### src/rtl/mfu_seq_ctrl_if.sv
// Bundle of job, operand, mfu and result signals between the mfu job
// sequencer (slave) and the scheduler/mfu side of the datapath (master).
interface mfu_seq_ctrl_if #(
  parameter int LEN_W = 16
) ();
  logic             cmd_valid;
  logic             cmd_ready;
  logic [1:0]       cmd_mode;
  logic             cmd_sx;
  logic             cmd_sy;
  logic [LEN_W-1:0] cmd_len;
  logic             op_valid;
  logic             op_ready;
  logic [7:0]       op_x;
  logic [7:0]       op_y;
  logic [7:0]       mfu_x;
  logic [7:0]       mfu_y;
  logic             mfu_sx;
  logic             mfu_sy;
  logic [1:0]       mfu_mode;
  logic             mfu_en;
  logic [127:0]     mfu_sum;
  logic             res_valid;
  logic             res_ready;
  logic [127:0]     res_sum;
  logic [1:0]       res_mode;
  logic             busy;
  logic             err;

  modport slave (
    input  cmd_valid, cmd_mode, cmd_sx, cmd_sy, cmd_len,
    input  op_valid, op_x, op_y, mfu_sum, res_ready,
    output cmd_ready, op_ready, mfu_x, mfu_y, mfu_sx, mfu_sy, mfu_mode, mfu_en,
    output res_valid, res_sum, res_mode, busy, err
  );

  modport master (
    output cmd_valid, cmd_mode, cmd_sx, cmd_sy, cmd_len,
    output op_valid, op_x, op_y, mfu_sum, res_ready,
    input  cmd_ready, op_ready, mfu_x, mfu_y, mfu_sx, mfu_sy, mfu_mode, mfu_en,
    input  res_valid, res_sum, res_mode, busy, err
  );
endinterface

### src/rtl/mfu_seq_ctrl.sv
// Job sequencer for one mfu MAC: clears the accumulator, streams the job's
// operand beats into the mfu and returns the captured sum on a handshake.
//
// state  | meaning
// IDLE   | waiting for a job descriptor; illegal mode is rejected with err
// CLR    | mfu_mode forced to 11 so the mfu sum clears
// SETTLE | job mode applied to the mfu (mode change clears the sum again)
// STREAM | operand pairs passed through, one mfu_en per accepted beat
// WAIT   | last beat has landed in mfu_sum; capture it
// DONE   | result held on res_* until res_ready
module mfu_seq_ctrl #(
  parameter int LEN_W = 16
) (
  input  logic           clk,
  input  logic           rst,
  mfu_seq_ctrl_if.slave  bus
);

  localparam logic [2:0] S_IDLE   = 3'd0;
  localparam logic [2:0] S_CLR    = 3'd1;
  localparam logic [2:0] S_SETTLE = 3'd2;
  localparam logic [2:0] S_STREAM = 3'd3;
  localparam logic [2:0] S_WAIT   = 3'd4;
  localparam logic [2:0] S_DONE   = 3'd5;

  logic [2:0]       state;
  logic [1:0]       job_mode;
  logic [LEN_W-1:0] len_q;
  logic [LEN_W-1:0] cnt;
  logic [LEN_W-1:0] cnt_inc;
  logic [1:0]       mfu_mode_q;
  logic             mfu_sx_q;
  logic             mfu_sy_q;
  logic [127:0]     res_sum_q;
  logic [1:0]       res_mode_q;
  logic             err_q;
  logic             streaming;
  logic             beat;

  assign streaming = (state == S_STREAM);
  assign beat      = streaming & bus.op_valid;
  assign cnt_inc   = cnt + LEN_W'(1);

  // Sequencer state, job latches, mfu control registers and result capture.
  always_ff @(posedge clk or posedge rst) begin
    if (rst) begin
      state      <= S_IDLE;
      job_mode   <= 2'b00;
      len_q      <= '0;
      cnt        <= '0;
      mfu_mode_q <= 2'b11;
      mfu_sx_q   <= 1'b0;
      mfu_sy_q   <= 1'b0;
      res_sum_q  <= '0;
      res_mode_q <= 2'b00;
      err_q      <= 1'b0;
    end else begin
      err_q <= 1'b0;
      case (state)
        S_IDLE: begin
          if (bus.cmd_valid) begin
            if (bus.cmd_mode == 2'b11) begin
              err_q <= 1'b1;
            end else begin
              job_mode   <= bus.cmd_mode;
              len_q      <= bus.cmd_len;
              mfu_sx_q   <= bus.cmd_sx;
              mfu_sy_q   <= bus.cmd_sy;
              cnt        <= '0;
              mfu_mode_q <= 2'b11;
              state      <= S_CLR;
            end
          end
        end
        S_CLR: begin
          mfu_mode_q <= job_mode;
          state      <= S_SETTLE;
        end
        S_SETTLE: begin
          state <= (len_q == '0) ? S_WAIT : S_STREAM;
        end
        S_STREAM: begin
          if (beat) begin
            cnt <= cnt_inc;
            if (cnt_inc == len_q) state <= S_WAIT;
          end
        end
        S_WAIT: begin
          res_sum_q  <= bus.mfu_sum;
          res_mode_q <= job_mode;
          state      <= S_DONE;
        end
        S_DONE: begin
          if (bus.res_ready) state <= S_IDLE;
        end
        default: state <= S_IDLE;
      endcase
    end
  end

  assign bus.cmd_ready = (state == S_IDLE);
  assign bus.op_ready  = streaming;
  assign bus.mfu_en    = beat;
  assign bus.mfu_x     = streaming ? bus.op_x : 8'h00;
  assign bus.mfu_y     = streaming ? bus.op_y : 8'h00;
  assign bus.mfu_mode  = mfu_mode_q;
  assign bus.mfu_sx    = mfu_sx_q;
  assign bus.mfu_sy    = mfu_sy_q;
  assign bus.res_valid = (state == S_DONE);
  assign bus.res_sum   = res_sum_q;
  assign bus.res_mode  = res_mode_q;
  assign bus.busy      = (state != S_IDLE);
  assign bus.err       = err_q;

endmodule

### src/flat_wrapper.sv
// flat-port wrapper written by rule: the top's interface ports become plain ports
module mfu_seq_ctrl_flat 
#(
  parameter int LEN_W = 16
)
  (clk, rst, bus_cmd_valid, bus_cmd_mode, bus_cmd_sx, bus_cmd_sy, bus_cmd_len, bus_op_valid, bus_op_x, bus_op_y, bus_mfu_sum, bus_res_ready, bus_cmd_ready, bus_op_ready, bus_mfu_x, bus_mfu_y, bus_mfu_sx, bus_mfu_sy, bus_mfu_mode, bus_mfu_en, bus_res_valid, bus_res_sum, bus_res_mode, bus_busy, bus_err);
  mfu_seq_ctrl_if #(.LEN_W(LEN_W)) bus_i ();
  input  logic clk;
  input  logic rst;
  input wire logic [$bits(bus_i.cmd_valid)-1:0] bus_cmd_valid;
  input wire logic [$bits(bus_i.cmd_mode)-1:0] bus_cmd_mode;
  input wire logic [$bits(bus_i.cmd_sx)-1:0] bus_cmd_sx;
  input wire logic [$bits(bus_i.cmd_sy)-1:0] bus_cmd_sy;
  input wire logic [$bits(bus_i.cmd_len)-1:0] bus_cmd_len;
  input wire logic [$bits(bus_i.op_valid)-1:0] bus_op_valid;
  input wire logic [$bits(bus_i.op_x)-1:0] bus_op_x;
  input wire logic [$bits(bus_i.op_y)-1:0] bus_op_y;
  input wire logic [$bits(bus_i.mfu_sum)-1:0] bus_mfu_sum;
  input wire logic [$bits(bus_i.res_ready)-1:0] bus_res_ready;
  output wire logic [$bits(bus_i.cmd_ready)-1:0] bus_cmd_ready;
  output wire logic [$bits(bus_i.op_ready)-1:0] bus_op_ready;
  output wire logic [$bits(bus_i.mfu_x)-1:0] bus_mfu_x;
  output wire logic [$bits(bus_i.mfu_y)-1:0] bus_mfu_y;
  output wire logic [$bits(bus_i.mfu_sx)-1:0] bus_mfu_sx;
  output wire logic [$bits(bus_i.mfu_sy)-1:0] bus_mfu_sy;
  output wire logic [$bits(bus_i.mfu_mode)-1:0] bus_mfu_mode;
  output wire logic [$bits(bus_i.mfu_en)-1:0] bus_mfu_en;
  output wire logic [$bits(bus_i.res_valid)-1:0] bus_res_valid;
  output wire logic [$bits(bus_i.res_sum)-1:0] bus_res_sum;
  output wire logic [$bits(bus_i.res_mode)-1:0] bus_res_mode;
  output wire logic [$bits(bus_i.busy)-1:0] bus_busy;
  output wire logic [$bits(bus_i.err)-1:0] bus_err;
  assign bus_i.cmd_valid = bus_cmd_valid;
  assign bus_i.cmd_mode = bus_cmd_mode;
  assign bus_i.cmd_sx = bus_cmd_sx;
  assign bus_i.cmd_sy = bus_cmd_sy;
  assign bus_i.cmd_len = bus_cmd_len;
  assign bus_i.op_valid = bus_op_valid;
  assign bus_i.op_x = bus_op_x;
  assign bus_i.op_y = bus_op_y;
  assign bus_i.mfu_sum = bus_mfu_sum;
  assign bus_i.res_ready = bus_res_ready;
  assign bus_cmd_ready = bus_i.cmd_ready;
  assign bus_op_ready = bus_i.op_ready;
  assign bus_mfu_x = bus_i.mfu_x;
  assign bus_mfu_y = bus_i.mfu_y;
  assign bus_mfu_sx = bus_i.mfu_sx;
  assign bus_mfu_sy = bus_i.mfu_sy;
  assign bus_mfu_mode = bus_i.mfu_mode;
  assign bus_mfu_en = bus_i.mfu_en;
  assign bus_res_valid = bus_i.res_valid;
  assign bus_res_sum = bus_i.res_sum;
  assign bus_res_mode = bus_i.res_mode;
  assign bus_busy = bus_i.busy;
  assign bus_err = bus_i.err;
  mfu_seq_ctrl #(.LEN_W(LEN_W)) u_core (.clk(clk), .rst(rst), .bus(bus_i));
endmodule
### config.mk
export PLATFORM = asap7
export DESIGN_NAME = mfu_seq_ctrl_flat
export DESIGN_NICKNAME = d
export VERILOG_FILES = /design/src/rtl/mfu_seq_ctrl_if.sv /design/src/rtl/mfu_seq_ctrl.sv /design/src/flat_wrapper.sv
export SDC_FILE = /design/constraint.sdc
export NUM_CORES = 1
export LEC_CHECK = 0
export ABC_AREA = 1
export BUFFER_PORTS_ARGS = -buffer_cell BUFx2_ASAP7_75t_R
export CORE_ASPECT_RATIO = 0.8
export CORE_UTILIZATION = 56
export CORNER = BC
export DETAILED_ROUTE_END_ITERATION = 10
export PLACE_DENSITY = 0.87
export SETUP_SLACK_MARGIN = 15.0
export SLEW_MARGIN = 15
export SYNTH_ARGS = -nofsm -noshare
export SYNTH_HDL_FRONTEND = slang
export SYNTH_SLANG_ARGS = --single-unit
export TNS_END_PERCENT = 5
### constraint.sdc
# times in ps, capacitances in fF
create_clock -name clk -period 1210 [get_ports clk]
set_input_delay 363 -clock clk [delete_from_list [all_inputs] [get_ports clk]]
set_output_delay 363 -clock clk [all_outputs]
set_load 5 [all_outputs]
### Word-level counts from Yosys, hierarchy flattened

Index checks and enable logic that the tools add are counted.

| storage, ports and cells | value |
|---|---|
| input port bits | 169 |
| logic and storage cells | 53 |
| bits in registers | 172 |

| cells by class | value |
|---|---|
| reduce and logical (&&, ||, !) cells | 9 |
| $add $sub $neg | 1 |
| equality and inequality tests | 12 |
| bitwise gates (word level) | 2 |
| muxes and demuxes | 19 |

Operator list:

| kind | count |
|---|---|
| 16-bit two-way mux | 3 |
| 16-bit case mux with 2 select lines | 1 |
| 3-bit two-way mux | 6 |
| 3-bit case mux with 6 select lines | 1 |
| 16-bit by 1-bit adder with 16-bit output (second input constant) | 1 |
| 16-bit equality test | 1 |
| 16-bit zero test | 1 |
| 8-bit two-way mux | 2 |
| 2-bit != test (second input constant) | 5 |
| 3-bit by 2-bit equality test with 1-bit output (second input constant) | 2 |
| 3-bit equality test (second input constant) | 2 |
| 3-bit AND reduction | 2 |
| 5-bit AND reduction | 1 |
| 2-bit two-way mux | 2 |
| 2-bit case mux with 2 select lines | 1 |
| 4-bit AND reduction | 1 |
| 2-bit nonzero test | 2 |
| 3-bit by 1-bit equality test with 1-bit output (second input constant) | 1 |
| 3-bit zero test | 1 |
| 1-bit two-way mux | 3 |
| 3-bit nonzero test | 1 |
| 2-bit equality test (second input constant) | 1 |
| 1-bit AND | 1 |
| 1-bit NOT | 1 |

### Depth between registers and ports, before layout

| depth | value |
|---|---|
| word-level depth | 5 |
| mapped depth | 14 |
| mapped depth without buffers | 13 |

### Worst setup path after synthesis

OpenSTA, ideal clock, no wires.

| timing | value |
|---|---|
| kind | input port to output port |
| start point | input port bus_op_valid |
| end point | output port bus_mfu_en |
| slack | 429.2 ps |
| buffers on the path | 1 |
| data arrival time | 417.8 ps |
| stages on the path | 2 |
| cell sequence | AND3x1 -> BUFx2 |

| between the ends | value |
|---|---|
| cells in the longest elaborated chain, start to end | 1 |

Ends and longest elaborated chain:

| item | line | RTL |
|---|---|---|
| start: declaration | flat_wrapper.sv:15 | `input wire logic [$bits(bus_i.op_valid)-1:0] bus_op_valid;` |
| 1-bit AND | mfu_seq_ctrl.sv:41 | `assign beat = streaming & bus.op_valid;` |
| end: declaration | flat_wrapper.sv:27 | `output wire logic [$bits(bus_i.mfu_en)-1:0] bus_mfu_en;` |

Every way passes these cells.

### Final worst setup path

Ends and elaborated chain as after synthesis.

==> impl_results.md <==
- Syn_area_per_cell: 0.142 µm²
- Ports: ~330
- Hold Startpoint: u_core.cnt[6]
- Routed WL per cell: 1.95 µm
- Layer with the highest usage: M2
- Setup violations, final: 0
- FF-to-FF path depth: 7
- DRC viols: 0
- Resize count post-CTS: 0
- Synth Warn #: 1
- DP Area: 157 µm²
- Hold path depth: 1
- Gate Count Post-Synth: 885
- Pre-Repair DR Iteration Count: 4
- Share of post-route cells with drive strength above 1: 0.377
- M4 layer usage reported by global route: 0.0729
- Skew final: 7.34 ps
- H-tree depth: 4
- WP data required: 847 ps
- Max cap viols: 0
- CP Max Fanout: 14
- Worst IR Drop VDD: between 4 and 5 mV
- Number of global-route vias before repair: 8417
- Vias/cell: 6.26
- Number of I/O port buffers: around 320
- Dpl cells: 1438
- CP max stage cell: AND3x1
- Design Power: 1320 µW
- CTS root buf: BUFx4
- Global-route wire length before repair: 4340 µm
- Relative slew slack: 0.197
- Routed WL: 2860 µm
- Most Frequent Cell on Critical Path: BUFx2
- Largest net degree at the start of global routing: 156
- PD cells: 8100 mW/mm²
- Crit path kind: in2out
- Achievable clock frequency: roughly 1200 MHz
- Initial Util: 0.568
- RR Startpoint: u_core.state[1]
- Fin area: 163 µm²
- DP Wirelength: 2240 µm
- HP Class: reg2reg
- Tcrit/Tclk final: 0.677
- Reg-to-reg setup timing slack: about 850 ps
- Hold Path End: u_core.cnt[6]
- Final Wtd Congestion: 0.566
- Crit path time final: 819 ps
- Max incr delay on CP: ~46 ps
- Vias: 9201
- TritonCTS Buffers: 17
- Worst path arrival time: 456 ps
- Starting DRT DRC Count: 237
- M2 usage: 0.270
- Finished Layout Cells: 1469
- Hold Buf Count CTS: 0
- Grt M3 use: 0.215
- Overall overflow remaining after global route: 0
- Worst setup SP type: input pin
- CTS tree: built
- Die ar.: 288 µm²
- Reg-to-reg endpoint: u_core.cnt[1]
- Max Slew Vio Count: 0
- CP startpoint: bus_op_valid
- Post-synth cell types: 28
- Setup TNS Final: 0 ps
- Worst Tran Pin Value: ~260 ps
- Leak pwr: 0.0761 µW
- Worst-path cell chain: BUFx2, AND3x1, BUFx2
- Worst skew pair latency: around 65 ps
- # diodes: 0
- Mapped cell area: 125 µm²
- Chip width: roughly 19 µm
- FP Rows: 49
- Hold Vio Cnt, Final: 0
- Status: completed
- CTS Sinks: 172
- Reg clk slew, reported paths: about 13 ps
- Total Nets Final: 1528
- Die span in y: 15.4 µm
- Yosys reg bits: 172
- Core outline area: 221 µm²
- Post-route ant nets: 0
- Synth-to-Final Area Change: 29.8%
- Total GRT Usage: 0.119
- Sequential fraction of the synthesis area: 0.520
- Postcts setup bufs: 0
- Max Buffers Root-to-Sink: 2
- Unrepaired setup endpoints after global routing: false
- CP endpoint kind: output pin
==> metrics by stage <==
| stage | worst slack (ps) | hold slack, ps | util |
|---|---|---|---|
| 2_1_floorplan | 400 | 40.8 | - |
| 3_3_place_gp | 394 | 42.6 | 0.709 |
| 3_5_place_dp | 393 | 43.8 | 0.709 |
| 4_1_cts | 393 | 44.7 | 0.737 |
| 5_1_grt | 391 | 45.1 | 0.737 |
| 6_report | 391 | 44.6 | 0.737 |
==> report_power, final <==
part / switching (µW) / total (µW) / internal, µW
sequential: 89.8 / 457 / 368
clock: 89.8 / 185 / 94.8
combinational: 379 / 676 / 297
==> worst max path at each step <==
stage | slack [ps] | end | cells after the start
5_1_grt | 391 | bus_mfu_en | 3
6_report | 391 | bus_mfu_en | 3
4_1_cts | 393 | bus_mfu_en | 3
3_5_place_dp | 393 | bus_mfu_en | 3
3_3_place_gp | 394 | bus_mfu_en | 3
2_1_floorplan | 400 | u_core.bus.mfu_mode[0] | 1
==> metal layers <==
layer  routed length, µm  vias up
M3                  1230      782
M1                     -     3485
M2                   930     4773
M7                     0        -
M6                     2        0
M4                   542      159
M5                   159        2
==> registers in the layout, indices dropped and copies added, names as in the netlist <==
name and cells:
u_core.cnt 16, u_core.bus.mfu_sx 1, u_core.bus.err 1, u_core.bus.mfu_sy 1, u_core.bus.mfu_mode 2, u_core.job_mode 2
u_core.bus.res_mode 2, u_core.bus.res_sum 128, u_core.len_q 16, u_core.state 3
==> cells in the mapped netlist <==
library cell / instances / area share
OAI21x1: 15 / 0.014
BUFx6f: 2 / 0.0023
NOR2x2: 5 / 0.0058
XNOR2x1: 1 / 0.0014
DFFASRHQNx1: 172 / 0.52
AOI21x1: 15 / 0.014
OAI22x1: 4 / 0.0047
XNOR2x2: 3 / 0.0038
INVx1: 181 / 0.063
AO21x1: 27 / 0.019
AND3x1: 22 / 0.015
AO32x1: 7 / 0.0065
XOR2x2: 5 / 0.0064
NAND2x2: 7 / 0.0081
AND2x2: 3 / 0.0021
AND5x1: 2 / 0.0019
AND4x1: 3 / 0.0024
AO22x1: 4 / 0.0042
INVx2: 5 / 0.0023
NAND3x1: 9 / 0.012
OR2x2: 1 / 0.00070
NAND2x1: 152 / 0.11
NOR2x1: 57 / 0.040
OA21x2: 130 / 0.11
TIEHIx1: 1 / 0.00035
NOR3x1: 10 / 0.013
BUFx2: 40 / 0.023
XOR2x1: 2 / 0.0028
==> cell type report <==
| type | count | area [µm²] |
|---|---|---|
| multi-input cells | 484 | 48.8 |
| fillers | 1119 | 58.0 |
| well taps | 98 | 2.86 |
| clock inverters | 12 | 2.42 |
| clock buffers | 19 | 3.78 |
| tie cells | 172 | 7.52 |
| flip-flops and latches | 172 | 65.2 |
| inverters | 186 | 8.24 |
| repair buffers | 326 | 23.9 |
==> placed cells by master (no fill, tap or decap), drive strengths merged, types with 9 or more instances in the layout <==
cell and count:
NOR3 10, BUF 345, NAND3 9, INV 192, AND3 22, AOI21 15, AO21 27, DFFASRHQN 172
OA21 130, TIEHI 172, OAI21 15, NOR2 62, NAND2 159
==> cells by family after synthesis <==
logic type,after synthesis,synth area share
buf+inv,228,0.0910
xor+xnor,11,0.0144
flops,172,0.520
other cells,1,0.000349
compound gates,202,0.168
simple gates,271,0.206
==> worst max-delay path: cells and delay by family <==
family	cells	cell delay, ps
simple gates	1	46
buf+inv	2	44
Power figures use the tool's default switching activity.
